**config.mk**
```make
export PLATFORM = ihp-sg13g2
export DESIGN_NAME = keypad_scan_ctrl
export DESIGN_NICKNAME = d
export VERILOG_FILES = /design/src/rtl/keypad_pkg.sv /design/src/rtl/scan_tick_gen.sv /design/src/rtl/keypad_scan_ctrl.sv
export SDC_FILE = /design/constraint.sdc
export NUM_CORES = 1
export LEC_CHECK = 0
export BUFFER_PORTS_ARGS = -buffer_cell sg13g2_buf_2
export CAP_MARGIN = 20
export CORE_ASPECT_RATIO = 1.1
export CORE_MARGIN = 24
export CORE_UTILIZATION = 35
export DETAILED_ROUTE_END_ITERATION = 10
export PLACE_DENSITY = 0.63
export SKIP_CTS_REPAIR_TIMING = 1
export SYNTH_ARGS = -nofsm -noshare
export SYNTH_HDL_FRONTEND = slang
export SYNTH_SLANG_ARGS = --single-unit
```
**constraint.sdc**
```tcl
create_clock -name clk -period 1.53 [get_ports clk]
set_clock_uncertainty 0.1 [all_clocks]
set_input_delay 0.2295 -clock clk [delete_from_list [all_inputs] [get_ports clk]]
set_output_delay 0.2295 -clock clk [all_outputs]
set_load 0.1 [all_outputs]
```
**src/rtl/keypad_pkg.sv**
```systemverilog
// Shared types and helpers for the matrix keypad scanner.
//   kp_state_e  : scanner FSM states
//   code_width  : width of the encoded key code for an R x C matrix
//   count_width : width of a counter that must be able to hold 'limit'
//   encode_key  : col_idx * num_rows + index of the lowest low (pressed) row
package keypad_pkg;

    typedef enum logic [1:0] {
        SCAN      = 2'd0,
        DEB_PRESS = 2'd1,
        HELD      = 2'd2,
        DEB_REL   = 2'd3
    } kp_state_e;

    // Upper bound on the row count that encode_key can handle.
    localparam int MAX_ROWS = 32;

    function automatic int code_width(input int rows, input int cols);
        return (rows * cols > 1) ? $clog2(rows * cols) : 1;
    endfunction

    function automatic int count_width(input int limit);
        return (limit > 0) ? $clog2(limit + 1) : 1;
    endfunction

    // Lowest pressed row wins when several keys in one column are down.
    function automatic int encode_key(input int col_idx,
                                      input logic [MAX_ROWS-1:0] pat,
                                      input int num_rows);
        int idx;
        idx = 0;
        for (int r = MAX_ROWS - 1; r >= 0; r--) begin
            if (r < num_rows && !pat[r]) idx = r;
        end
        return col_idx * num_rows + idx;
    endfunction

endpackage

```
**src/rtl/scan_tick_gen.sv**
```systemverilog
// Scan tick generator: free-running divider producing a one-clock tick
// every SCAN_DIV clocks.
// Ports:
//   clk   in  system clock
//   rst_n in  reset, active-low, asynchronous assert
//   tick  out one-cycle pulse every SCAN_DIV clocks
module scan_tick_gen #(
    parameter int SCAN_DIV = 50000
) (
    input  logic clk,
    input  logic rst_n,
    output logic tick
);

    localparam int DW = $clog2(SCAN_DIV);

    logic [DW-1:0] cnt_q;
    logic [DW-1:0] cnt_d;

    assign tick = (cnt_q == DW'(SCAN_DIV - 1));

    always_comb begin
        cnt_d = tick ? '0 : cnt_q + 1'b1;
    end

    always_ff @(posedge clk or negedge rst_n) begin
        if (!rst_n) cnt_q <= '0;
        else        cnt_q <= cnt_d;
    end

endmodule

```
**src/rtl/keypad_scan_ctrl.sv**
```systemverilog
// Matrix keypad scanner. Drives one column low at a time, samples the rows
// through a 2-FF synchroniser, debounces press and release, and emits one
// encoded key event per accepted press.
// Ports:
//   clk       in  system clock
//   rst       in  reset, active-low, asynchronous assert, synchronised release
//   row       in  [NUM_ROWS-1:0] keypad rows, 0 = pressed
//   col       out [NUM_COLS-1:0] one-hot-low column drive
//   key_code  out [CW-1:0] col_idx*NUM_ROWS + row_idx of accepted key
//   key_valid out one-cycle pulse, key_code valid
//   key_held  out high while the accepted key is down
//   key_rpt   out high together with key_valid when the pulse is a repeat
// Build option: define KEY_REPEAT_EN to enable auto-repeat while a key is held;
// otherwise one event per press and key_rpt is tied low.
module keypad_scan_ctrl
    import keypad_pkg::*;
#(
    parameter int NUM_ROWS       = 4,
    parameter int NUM_COLS       = 3,
    parameter int SCAN_DIV       = 50000,
    parameter int DEBOUNCE_TICKS = 4,
    parameter int REPEAT_DELAY   = 40,
    parameter int REPEAT_RATE    = 10,
    localparam int CW            = code_width(NUM_ROWS, NUM_COLS)
) (
    input  logic                clk,
    input  logic                rst,
    input  logic [NUM_ROWS-1:0] row,
    output logic [NUM_COLS-1:0] col,
    output logic [CW-1:0]       key_code,
    output logic                key_valid,
    output logic                key_held,
    output logic                key_rpt
);

    localparam int CIW = (NUM_COLS > 1) ? $clog2(NUM_COLS) : 1;
    localparam int DCW = count_width(DEBOUNCE_TICKS);

    if (SCAN_DIV < 2 || DEBOUNCE_TICKS < 1 || REPEAT_DELAY < 1 ||
        REPEAT_RATE < 1 || NUM_ROWS > MAX_ROWS) begin : g_cfg_check
        $error("keypad_scan_ctrl: unsupported parameter set");
    end

    // Reset: asserts immediately, releases two clocks after rst rises.
    logic [1:0] rst_sync_q;
    logic       rst_n_int;

    always_ff @(posedge clk or negedge rst) begin
        if (!rst) rst_sync_q <= '0;
        else      rst_sync_q <= {rst_sync_q[0], 1'b1};
    end

    assign rst_n_int = rst_sync_q[1];

    logic tick;

    scan_tick_gen #(
        .SCAN_DIV (SCAN_DIV)
    ) u_tick (
        .clk   (clk),
        .rst_n (rst_n_int),
        .tick  (tick)
    );

    // Rows are asynchronous to clk; idle level (all released) is all-ones.
    logic [NUM_ROWS-1:0] row_meta_q;
    logic [NUM_ROWS-1:0] rs_q;

    always_ff @(posedge clk or negedge rst_n_int) begin
        if (!rst_n_int) begin
            row_meta_q <= '1;
            rs_q       <= '1;
        end else begin
            row_meta_q <= row;
            rs_q       <= row_meta_q;
        end
    end

    kp_state_e           state_q, state_d;
    logic [CIW-1:0]      col_idx_q, col_idx_d;
    logic [NUM_ROWS-1:0] pat_q, pat_d;
    logic [DCW-1:0]      cnt_q, cnt_d;
    logic [CW-1:0]       key_code_q, key_code_d;
    logic                key_valid_q, key_valid_d;
    logic                key_held_q, key_held_d;

    logic           all_up;
    logic [CIW-1:0] next_col;
    logic           accept;
    logic           rel_done;

    assign all_up   = &rs_q;
    assign next_col = (col_idx_q == CIW'(NUM_COLS - 1)) ? '0 : col_idx_q + 1'b1;

`ifdef KEY_REPEAT_EN
    localparam int RPT_MAX = (REPEAT_DELAY > REPEAT_RATE) ? REPEAT_DELAY : REPEAT_RATE;
    localparam int RW      = count_width(RPT_MAX);

    logic [RW-1:0] rpt_cnt_q, rpt_cnt_d;
    logic          rpt_first_q, rpt_first_d;
    logic          key_rpt_q, key_rpt_d;
    logic [RW-1:0] rpt_lim;

    // First repeat waits REPEAT_DELAY ticks, later ones REPEAT_RATE ticks.
    assign rpt_lim = rpt_first_q ? RW'(REPEAT_DELAY) : RW'(REPEAT_RATE);
`endif

    always_comb begin
        state_d     = state_q;
        col_idx_d   = col_idx_q;
        pat_d       = pat_q;
        cnt_d       = cnt_q;
        key_code_d  = key_code_q;
        key_valid_d = 1'b0;
        key_held_d  = key_held_q;
        accept      = 1'b0;
        rel_done    = 1'b0;
`ifdef KEY_REPEAT_EN
        rpt_cnt_d   = rpt_cnt_q;
        rpt_first_d = rpt_first_q;
        key_rpt_d   = 1'b0;
`endif

        if (tick) begin
            unique case (state_q)
                SCAN: begin
                    if (!all_up) begin
                        pat_d = rs_q;
                        if (DEBOUNCE_TICKS <= 1) begin
                            accept = 1'b1;
                        end else begin
                            state_d = DEB_PRESS;
                            cnt_d   = DCW'(1);
                        end
                    end else begin
                        col_idx_d = next_col;
                    end
                end
                DEB_PRESS: begin
                    if (rs_q == pat_q) begin
                        if (cnt_q >= DCW'(DEBOUNCE_TICKS - 1)) accept = 1'b1;
                        else                                   cnt_d  = cnt_q + 1'b1;
                    end else begin
                        state_d   = SCAN;
                        cnt_d     = '0;
                        col_idx_d = next_col;
                    end
                end
                HELD: begin
                    // Any non-idle pattern keeps us here: extra keys are ignored.
                    if (all_up) begin
                        if (DEBOUNCE_TICKS <= 1) begin
                            rel_done = 1'b1;
                        end else begin
                            state_d = DEB_REL;
                            cnt_d   = DCW'(1);
                        end
                    end
                end
                DEB_REL: begin
                    if (all_up) begin
                        if (cnt_q >= DCW'(DEBOUNCE_TICKS - 1)) rel_done = 1'b1;
                        else                                   cnt_d    = cnt_q + 1'b1;
                    end else begin
                        state_d = HELD;
                        cnt_d   = '0;
                    end
                end
                default: begin
                    state_d = SCAN;
                    cnt_d   = '0;
                end
            endcase
        end

        // rs_q equals the captured pattern whenever accept is raised.
        if (accept) begin
            state_d     = HELD;
            cnt_d       = '0;
            key_valid_d = 1'b1;
            key_held_d  = 1'b1;
            key_code_d  = CW'(encode_key(int'(col_idx_q), MAX_ROWS'(rs_q), NUM_ROWS));
        end

        if (rel_done) begin
            state_d    = SCAN;
            cnt_d      = '0;
            key_held_d = 1'b0;
            col_idx_d  = next_col;
        end

`ifdef KEY_REPEAT_EN
        if (tick && state_q == HELD) begin
            if (all_up) begin
                rpt_cnt_d = '0;
            end else if ((rpt_cnt_q + 1'b1) >= rpt_lim) begin
                key_valid_d = 1'b1;
                key_rpt_d   = 1'b1;
                rpt_cnt_d   = '0;
                rpt_first_d = 1'b0;
            end else begin
                rpt_cnt_d = rpt_cnt_q + 1'b1;
            end
        end

        if (accept) begin
            rpt_cnt_d   = '0;
            rpt_first_d = 1'b1;
        end
`endif
    end

    always_ff @(posedge clk or negedge rst_n_int) begin
        if (!rst_n_int) begin
            state_q     <= SCAN;
            col_idx_q   <= '0;
            pat_q       <= '1;
            cnt_q       <= '0;
            key_code_q  <= '0;
            key_valid_q <= 1'b0;
            key_held_q  <= 1'b0;
        end else begin
            state_q     <= state_d;
            col_idx_q   <= col_idx_d;
            pat_q       <= pat_d;
            cnt_q       <= cnt_d;
            key_code_q  <= key_code_d;
            key_valid_q <= key_valid_d;
            key_held_q  <= key_held_d;
        end
    end

`ifdef KEY_REPEAT_EN
    always_ff @(posedge clk or negedge rst_n_int) begin
        if (!rst_n_int) begin
            rpt_cnt_q   <= '0;
            rpt_first_q <= 1'b1;
            key_rpt_q   <= 1'b0;
        end else begin
            rpt_cnt_q   <= rpt_cnt_d;
            rpt_first_q <= rpt_first_d;
            key_rpt_q   <= key_rpt_d;
        end
    end

    assign key_rpt = key_rpt_q;
`else
    assign key_rpt = 1'b0;
`endif

    assign col       = ~(NUM_COLS'(1) << col_idx_q);
    assign key_code  = key_code_q;
    assign key_valid = key_valid_q;
    assign key_held  = key_held_q;

endmodule

```
==> results of run 1 <==
worst paths after layout:
check / from / to / slack (ps) / depth (start not counted)
min: rst / rst_sync_q[0]$_DFF_PN0_ / 70 / 1
max: u_tick.cnt_q[0]$_DFF_PN0_ / key_code[3]$_DFFE_PN0P_ / 140 / 6
min in group clk: row_meta_q[2]$_DFF_PN1_ / rs_q[2]$_DFF_PN1_ / 100 / 0
min reg2reg: row_meta_q[2]$_DFF_PN1_ / rs_q[2]$_DFF_PN1_ / 100 / 0
max in group asynchronous: rst_sync_q[1]$_DFF_PN0_ / pat_q[0]$_DFFE_PN1P_ / 620 / 2
max reg2reg: u_tick.cnt_q[0]$_DFF_PN0_ / key_code[3]$_DFFE_PN0P_ / 140 / 6
layout make-up:
cell class                      instances  area, um2  area share (%)
Sequential cell                        43       2110            54.3
Multi-Input combinational cell        107       1230            31.7
Timing Repair Buffer                   30        285            7.34
Clock buffer                            9        131            3.36
Inverter                               16       87.1            2.24
Clock inverter                          5       27.2           0.701
Tie cell                                2       14.5           0.374
synthesized netlist by cell type:
master and instances:
a21o_1 1, a21oi_1 6, a221oi_1 1, and3_1 2, buf_1 2, buf_2 1, dfrbpq_1 43, inv_1 16
mux2_1 10, nand2_1 8, nand2_2 1, nand2b_1 6, nand2b_2 1, nand3_1 6, nand3b_1 1, nand4_1 5
nor2_1 13, nor2_2 1, nor2b_1 3, nor3_1 5, nor3_2 1, nor4_2 4, o21ai_1 7, or2_1 4
or3_1 1, tiehi 1, tielo 1, xnor2_1 13, xor2_1 7
power by group:
group,total (mW),switching (mW),internal (mW)
Sequential,1.52,0.00703,1.51
Clock,0.471,0.245,0.226
Combinational,0.0400,0.0239,0.0161
Total,2.03,0.276,1.75
stage by stage:
step	util, %	setup WS (ps)	instance area, um2
floorplan	-	316	3460
global placement	39.2	146	3640
detailed placement	39.2	111	3640
CTS	40.9	94.6	3800
global route	41.8	30.0	3880
finish	41.8	142	3880
flip-flops by register name, summed over array words and instances, names as in the netlist:
signal and cells:
key_valid 1, rst_sync_q 2, pat_q 4, cnt_q 3, row_meta_q 4, state_q 2
u_tick.cnt_q 16, key_held 1, rs_q 4, key_code 4, col_idx_q 2
worst register-to-register path: stages, from the launching register on:
cell,delay [ps]
dfrbpq_1,230
nand3_1,140
nor2_1,200
nand3_1,210
nor3_2,130
buf_2,110
mux2_1,160
kinds of logic (layout without fill, tap and decap cells):
kind of cell / count (synthesis) / after routing / synth area share [%]
AOI/OAI and AO/OA: 15 / 15 / 4.19
xor gates and xnor gates: 20 / 20 / 8.38
buffers and inverters: 19 / 60 / 3.20
DFF: 43 / 43 / 60.8
muxes: 10 / 10 / 5.24
other: 2 / 2 / 0.419
and+or+nand+nor: 62 / 62 / 17.8
layer usage:
metal	GRT usage, %	up-vias
Metal5	0	-
Metal4	0	0
Metal3	4.94	7
Metal2	7.61	543
Metal1	-	675
placed cells by master (no fill, tap or decap), types with 7 or more instances in the layout:
cell type / n
xor2_1: 7
nand2_1: 8
buf_1: 9
inv_1: 21
mux2_1: 10
o21ai_1: 7
buf_2: 17
nor2_1: 13
xnor2_1: 13
buf_4: 9
dfrbpq_1: 43
==> metrics.md, run 1 <==
| Metric | Value |
|---|---|
| Max Clock Freq | 721 MHz |
| Final setup vio count | 0 |
| Syn Std Cell Area | 3460 um2 |
| I/O Pins | 16 |
| Max transition margin | 88.1% |
| Max-slew violation count | 0 |
| Worst hold path type | in2async |
| Yosys top cell by area | dfrbpq_1 |
| Pins over their fanout limit | 0 |
| CTS root buf | buf_4 |
| Startpoint types | flip-flop |
| Synth unique cells | 29 |
| Vias per cell | 5.78 |
| Total power | 2.03 mW |
| Die Wd | 143 um |
| # H-tree levels | 3 |
| Top cells by area, synth | dfrbpq_1, xnor2_1, mux2_1, xor2_1, nor2_1 |
| Setup_tns | 0 ps |
| Initial core utilization | 37.3% |
| Synth Warn # | 1 |
| Max incr delay on CP | 230 ps |
| CP endpoint kind | flip-flop |
| Detail Route Metal3 WL | 1.98 mm |
| Worst-Margin Slew | 299 ps |
| RSZ-0062 raised after global routing | false |
| Row Count | 26 |
| CTS tree | done |
| Finished Layout Cells | 212 |
| Pwr Density | 523 nW/um2 |
| Post-synthesis sequential area ratio | 60.8% |
| Via count | 1,225 |
| DRC | 0 |
| Antenna-violating nets left | 0 |
| Synth Register Bits | 43 |
| Critical-path maximum fanout | 5 |
| Initial antenna violation count | 0 |
| WL final | 4.45 mm |
| PortBufs | 14 |
| CP Data Required Time | 1540 ps |
| WL per Instance | 21.0 um |
| CTS sink count | 43 |
| CTS Buf Count | 9 |
| Most frequent CP cell | nand3_1 |
| Placed cells | 192 |
| Slowest CP cell | dfrbpq_1 |
| Area Overhead vs Synth | 12.1% |
| Synthesized instance count | 171 |
| Tapcells | 0 |
| Top Layer Used | Metal4 |
| Initial DRC count | 55 |
| DIE HEIGHT | 152 um |
| Lkg Pwr | 354 nW |
| Setup CP Type | reg2reg |
| Clock Pin Slew Worst Setup and Hold Paths | 40 ps |
| Grt ovf | 0 |
| Mapped Avg Cell Area | 20.3 um2 |
| Die area | 21,800 um2 |
| Critical-path cell list | nand3_1 -> nor2_1 -> nand3_1 -> nor3_2 -> buf_2 -> mux2_1 |
| Fin. Hold Viols | 0 |
| RD Place Congestion | 0.450 |
| Worst EP arrival | 1400 ps |
| DRT Pass-1 Iters | 4 |
| Number of global-route vias before repair | 1,237 |
| Largest net degree at the start of global routing | 9 |
| Antenna fix cells | 0 |
| Delay-heaviest family, CP | simple AND/OR/NAND/NOR gates |
| Core Area | 9290 um2 |
| CTS Buffer Depth | 2 |
| Peak VDD IR | 4.28 mV |
| Worst-Skew Late Latency | 230 ps |
| Layout cell share with drive strength beyond 1 | 16.0% |
| WL Metal2 | 2.43 mm |
| Syn nets | 177 |
| First-pass GRT wire length | 7.26 mm |
| Metal4 routed WL | 31 um |
| Placed wire-length estimate | 3.29 mm |
| Hold WS | 72.2 ps |
| Status | complete, no violations |
| NumNets Final | 215 |
| Tmin final | 1390 ps |
| Final Cycle Share | 90.7% |
| MaxCap Viol Count | 0 |
| Fillers | 572 |
| Worst path bufs/invs | 1 |
| Yosys top cell area share | 60.8% |
| Overall routing resource usage | 3.07% |
(Power assumes the default switching activity.)
==> run 2: changes to the inputs <==
--- a/config.mk
+++ b/config.mk
@@ -6,7 +6,6 @@
 export NUM_CORES = 1
 export LEC_CHECK = 0
 export BUFFER_PORTS_ARGS = -buffer_cell sg13g2_buf_2
-export CAP_MARGIN = 20
 export CORE_ASPECT_RATIO = 1.1
 export CORE_MARGIN = 24
 export CORE_UTILIZATION = 35
==> constraint.sdc (replaced) <==
create_clock -name clk -period 1.3 [get_ports clk]
set_clock_uncertainty 0.1 [all_clocks]
set_input_delay 0.195 -clock clk [delete_from_list [all_inputs] [get_ports clk]]
set_output_delay 0.195 -clock clk [all_outputs]
set_load 0.1 [all_outputs]
==> run 2 against run 1 <==
Effect of this change:
- wire length grew 5.6%
- highest routed layer unchanged
- cell area grew 5.2%
- clock power is 17% higher
- critical path type unchanged
- global-route usage up 0.12 points
- fmax up 13%
- register-to-register slack got worse by 70 ps
- worst setup slack worse by 71 ps
- power rose by 18%
- first-iteration DRC count is 44% lower
- sequential share of layout area decreased by 2.3 points
- critical path depth is the same
- via count is 3.1% higher
==> metrics.md, run 2 (same netlist as run 1, synthesis figures left out) <==
| Metric | Value |
|---|---|
| Status | complete, no violations |
| Max Clock Freq | 814 MHz |
| Setup WS post-layout | 71.0 ps |
| Die Wd | 143 um |
| Int Power | 2.07 mW |
| Pwr Density | 586 nW/um2 |
| Initial antenna violation count | 0 |
| Pins over their fanout limit | 0 |
| Final setup vio count | 0 |
| Final Cycle Share | 94.5% |
| CTS tree | done |
| Worst hold path type | in2async |
| Critical-path maximum fanout | 5 |
| Worst-Skew Late Latency | 230 ps |
| Via count | 1,263 |
| Sw Share | 13.5% |
| Max transition margin | 91.2% |
| Finished Layout Cells | 233 |
| Worst path bufs/invs | 1 |
| Initial core utilization | 37.3% |
| Worst setup path startpoint | rs_q[0]$_DFF_PN1_ |
| Vias per cell | 5.42 |
| # H-tree levels | 3 |
| Setup_tns | 0 ps |
| Sequential power share | 74.9% |
| Register area | 2120 um2 |
| CTS sink count | 43 |
| Commonest non-fill, non-tap cell in the layout | dfrbpq_1 |
| RD Place Congestion | 0.457 |
| Pre-CTS WS | -5.63 ps |
| Lkg Pwr | 346 nW |
| Core Area | 9290 um2 |
| Part of the power in combinational logic | 2.1% |
| Net Sw Power | 0.323 mW |
| Worst-Margin Slew | 220 ps |
| Setup CP Type | reg2reg |
| First-pass GRT wire length | 7.57 mm |
| DRC | 0 |
| Worst R2R Start | rs_q[0]$_DFF_PN1_ |
| RSZ-0062 raised after global routing | true |
| Layout cell share with drive strength beyond 1 | 21.5% |
| Max FFs per register | 16 |
| Number of global-route vias before repair | 1,311 |
| Die area | 21,800 um2 |
| Clock Power Share | 23.0% |
| Antenna fix cells | 0 |
| Clock Pin Slew Worst Setup and Hold Paths | 40 ps |
| Placed wire-length estimate | 3.59 mm |
| Max-slew violation count | 0 |
| WL final | 4.69 mm |
| WL per Instance | 20.1 um |
| CTS Buffer Depth | 2 |
| I/O Pins | 16 |
| Antenna-violating nets left | 0 |
| Peak VDD IR | 2.94 mV |
| Fillers | 551 |
| Area Overhead vs Synth | 17.9% |
| CP Data Required Time | 1310 ps |
| Multi-input logic area | 1240 um2 |
| MaxCap Viol Count | 0 |
| Max incr delay on CP | 220 ps |
| Fin. Hold Viols | 0 |
| Tapcells | 0 |
| Largest net degree at the start of global routing | 9 |
| Placed cells | 211 |
| CP endpoint kind | flip-flop |
| DIE HEIGHT | 152 um |
| Initial DRC count | 31 |
| Slowest CP cell | dfrbpq_2 |
| CTS root buf | buf_4 |
| Overall routing resource usage | 3.20% |
| Startpoint types | flip-flop |
| Worst EP arrival | 1240 ps |
| PortBufs | 14 |
| DRT Pass-1 Iters | 4 |
| NumNets Final | 236 |
| Grt ovf | 0 |
| Delay-heaviest family, CP | simple AND/OR/NAND/NOR gates |
| CTS Buf Count | 9 |
| Largest reg by FF count | u_tick.cnt_q |
| Commonest cells after routing, fill and taps aside | dfrbpq_1, buf_1, inv_1, buf_2, xnor2_1 |
| Critical-path cell list | xnor2_1 -> nand4_1 -> nand2b_2 -> nor3_2 -> buf_8 -> mux2_1 |
| Tmin final | 1230 ps |
| Row Count | 26 |
## run 2: final timing paths
path / endpoint / slack [ps] / cells past startpoint
worst min-delay path: rst_sync_q[0]$_DFF_PN0_ / 40 / 1
max in group asynchronous: state_q[1]$_DFFE_PN0P_ / 450 / 2
worst min register to register: rs_q[0]$_DFF_PN1_ / 100 / 0
worst max register to register: key_code[1]$_DFFE_PN0P_ / 70 / 6
min in group clk: rs_q[0]$_DFF_PN1_ / 100 / 0
worst max-delay path: key_code[1]$_DFFE_PN0P_ / 70 / 6
## run 2: through the flow
stage | area (um2) | power (mW) | utilization, % | hold slack [ps]
after floorplan | 3460 | 1.83 | - | 83.6
after global placement | 3780 | 1.85 | 40.7 | 83.9
after detailed placement | 3780 | 1.85 | 40.7 | 85.0
after CTS | 3940 | 2.40 | 42.4 | -43.2
after global routing | 4080 | 2.47 | 43.9 | 14.0
final | 4080 | 2.39 | 43.9 | 36.4
## run 2: cell type report
| class | instances | share of cell area, % |
|---|---|---|
| clock buffers | 9 | 3.20 |
| clock inverters | 5 | 0.666 |
| repair buffers | 51 | 11.3 |
| multi-input cells | 107 | 30.4 |
| flip-flops and latches | 43 | 52.0 |
| tie cells | 2 | 0.355 |
| inverters | 16 | 2.13 |
## run 2: worst reg2reg max path, delay by kind of cell, from the launching register on
kind | cells | stage delay [ps]
and+or+nand+nor | 3 | 450
buffers and inverters | 1 | 110
muxes | 1 | 150
DFF | 1 | 220
xor gates and xnor gates | 1 | 100
## run 2: power groups by stage
| stage | registers (mW) | logic [mW] | clock network [mW] |
|---|---|---|---|
| 2_1_floorplan | 1.82 | 0.0157 | 0 |
| 3_3_place_gp | 1.81 | 0.0427 | 0 |
| 3_5_place_dp | 1.81 | 0.0427 | 0 |
| 4_1_cts | 1.79 | 0.0427 | 0.572 |
| 5_1_grt | 1.79 | 0.0554 | 0.624 |
| 6_report | 1.79 | 0.0507 | 0.551 |
## run 2: routing by layer
layer	vias to the layer above	global-route usage [%]	wire, um
Metal1	722	-	-
Metal2	533	7.84	2540
Metal3	8	5.20	2100
Metal4	0	0	50
Metal5	-	0	0
==> run 3: changes to the inputs <==
--- a/config.mk
+++ b/config.mk
@@ -8,9 +8,9 @@
 export BUFFER_PORTS_ARGS = -buffer_cell sg13g2_buf_2
 export CORE_ASPECT_RATIO = 1.1
 export CORE_MARGIN = 24
-export CORE_UTILIZATION = 35
+export CORE_UTILIZATION = 36
 export DETAILED_ROUTE_END_ITERATION = 10
-export PLACE_DENSITY = 0.63
+export PLACE_DENSITY = 0.64
 export SKIP_CTS_REPAIR_TIMING = 1
 export SYNTH_ARGS = -nofsm -noshare
 export SYNTH_HDL_FRONTEND = slang
==> run 3 against run 2 <==
Effect of this change:
- fmax decreased by 5.5%
- cell area about the same
- register-to-register slack got worse by 70 ps
- cell count increased by 0.86%
- sequential share of layout area decreased by 0.27 points
- critical endpoint is now key_code[2]$_DFFE_PN0P_
- first-iteration DRC count increased by 140%
- clock-buffer cell count unchanged
- via count increased by 2.2%
- global-route usage about the same
- sequential power about the same
- worst setup slack got worse by 71 ps
- the run now ends with negative setup slack unresolved
- critical path depth increased by 1
==> metrics.md, run 3 (same netlist as run 1, synthesis figures left out) <==
| Metric | Value |
|---|---|
| Status | complete, but fails checks |
| Failing checks | negative setup slack |
| NumNets Final | 238 |
| Final Cycle Share | 100% |
| Grt ovf | 0 |
| Overall routing resource usage | 3.24% |
| Area Overhead vs Synth | 17.8% |
| Worst hold path type | in2async |
| DIE HEIGHT | 151 um |
| CTS Buf Count | 9 |
| Critical-path maximum fanout | 4 |
| CP Data Required Time | 1310 ps |
| Setup_tns | -0.238 ps |
| RSZ-0062 raised after global routing | true |
| CP endpoint kind | flip-flop |
| Final Cell Area | 4080 um2 |
| Worst-Skew Late Latency | 230 ps |
| RD Place Congestion | 0.468 |
| Worst-Margin Slew | 220 ps |
| CTS tree | done |
| Placed cells | 208 |
| Pins over their fanout limit | 0 |
| Number of global-route vias before repair | 1,309 |
| Placed wire-length estimate | 3.38 mm |
| Die Wd | 142 um |
| CTS Buffer Depth | 2 |
| Max FFs per register | 16 |
| Commonest non-fill, non-tap cell in the layout | dfrbpq_1 |
| Antenna-violating nets left | 0 |
| Peak VDD IR | 3.91 mV |
| DRT Pass-1 Iters | 4 |
| Layout cell share with drive strength beyond 1 | 17.4% |
| Max Clock Freq | 769 MHz |
| Finished Layout Cells | 235 |
| Die area | 21,400 um2 |
| Register area | 2110 um2 |
| DRC | 0 |
| Commonest cells after routing, fill and taps aside | dfrbpq_1, buf_1, inv_1 |
| Largest net degree at the start of global routing | 9 |
| WL final | 4.71 mm |
| Setup CP Type | reg2reg |
| Fillers | 545 |
| Total power | 2.40 mW |
| Worst EP arrival | 1310 ps |
| Antenna fix cells | 0 |
| Max-slew violation count | 0 |
| Final setup vio count | 1 |
| Via count | 1,291 |
| Fin. Hold Viols | 0 |
| Tmin final | 1300 ps |
| I/O Pins | 16 |
| Placed Area | 3760 um2 |
| Pre-CTS WS | 22.5 ps |
| Lkg Pwr | 336 nW |
| Initial core utilization | 37.8% |
| Vias per cell | 5.49 |
| Setup WS post-layout | -0.238 ps |
| PortBufs | 14 |
| CTS root buf | buf_4 |
| Largest reg by FF count | u_tick.cnt_q |
| WL per Instance | 20.0 um |
| Pwr Density | 587 nW/um2 |
| MaxCap Viol Count | 0 |
| First-pass GRT wire length | 7.44 mm |
| Row Count | 26 |
| Initial DRC count | 73 |
| # H-tree levels | 3 |
| Clock Pin Slew Worst Setup and Hold Paths | 40 ps |
| Core Area | 9150 um2 |
| Startpoint types | flip-flop |
| Initial antenna violation count | 0 |
| Max transition margin | 91.2% |
| Tapcells | 0 |
| Multi-input logic area | 1240 um2 |
| CTS sink count | 43 |
## run 3: where the power goes
group          switching (mW)  internal (mW)
Sequential            0.00763           1.78
Clock                   0.292          0.266
Combinational          0.0297         0.0196
Total                   0.330           2.07
## run 3: worst paths after layout
check                                          startpoint                 endpoint  slack, ps  cells past startpoint
worst max-delay path            u_tick.cnt_q[4]$_DFF_PN0_  key_code[2]$_DFFE_PN0P_       -0.2                      7
worst min-delay path                                  rst  rst_sync_q[0]$_DFF_PN0_         30                      1
worst max register to register  u_tick.cnt_q[4]$_DFF_PN0_  key_code[2]$_DFFE_PN0P_       -0.2                      7
worst min register to register    row_meta_q[3]$_DFF_PN1_        rs_q[3]$_DFF_PN1_        100                      0
max in group asynchronous         rst_sync_q[1]$_DFF_PN0_  key_code[0]$_DFFE_PN0P_        430                      2
min in group clk                  row_meta_q[3]$_DFF_PN1_        rs_q[3]$_DFF_PN1_        100                      0
## run 3: through the flow
step / hold slack (ps) / util (%)
6_report: 33.8 / 44.6
4_1_cts: -38.7 / 42.8
3_3_place_gp: 84.7 / 41.1
5_1_grt: 6.70 / 44.6
3_5_place_dp: 84.2 / 41.1
2_1_floorplan: 83.6 / -
## run 3: worst max-delay path, cell delays in order (launching register included)
cell and delay [ps]:
dfrbpq_2 200, or2_1 110, nor4_2 180, nand3_1 130, buf_2 110, nor3_2 100, buf_8 110, mux2_1 150
## run 3: area by class of cell
type                       count  share of cell area, %
clock buffer                   9                   3.20
inverter                      16                   2.13
tie                            2                  0.356
sequential                    43                   51.7
multi-input combinational    107                   30.4
timing repair buffer          53                   11.5
clock inverter                 5                  0.667
## run 3: layer usage
layer   GRT usage, %  wire length (um)  share of wire, %  vias up
Metal1             -                 -                 -      721
Metal2          7.89              2550                54      561
Metal3          5.38              2120                45        9
Metal4             0                31              0.66        0
Metal5             0                 0                 0        -
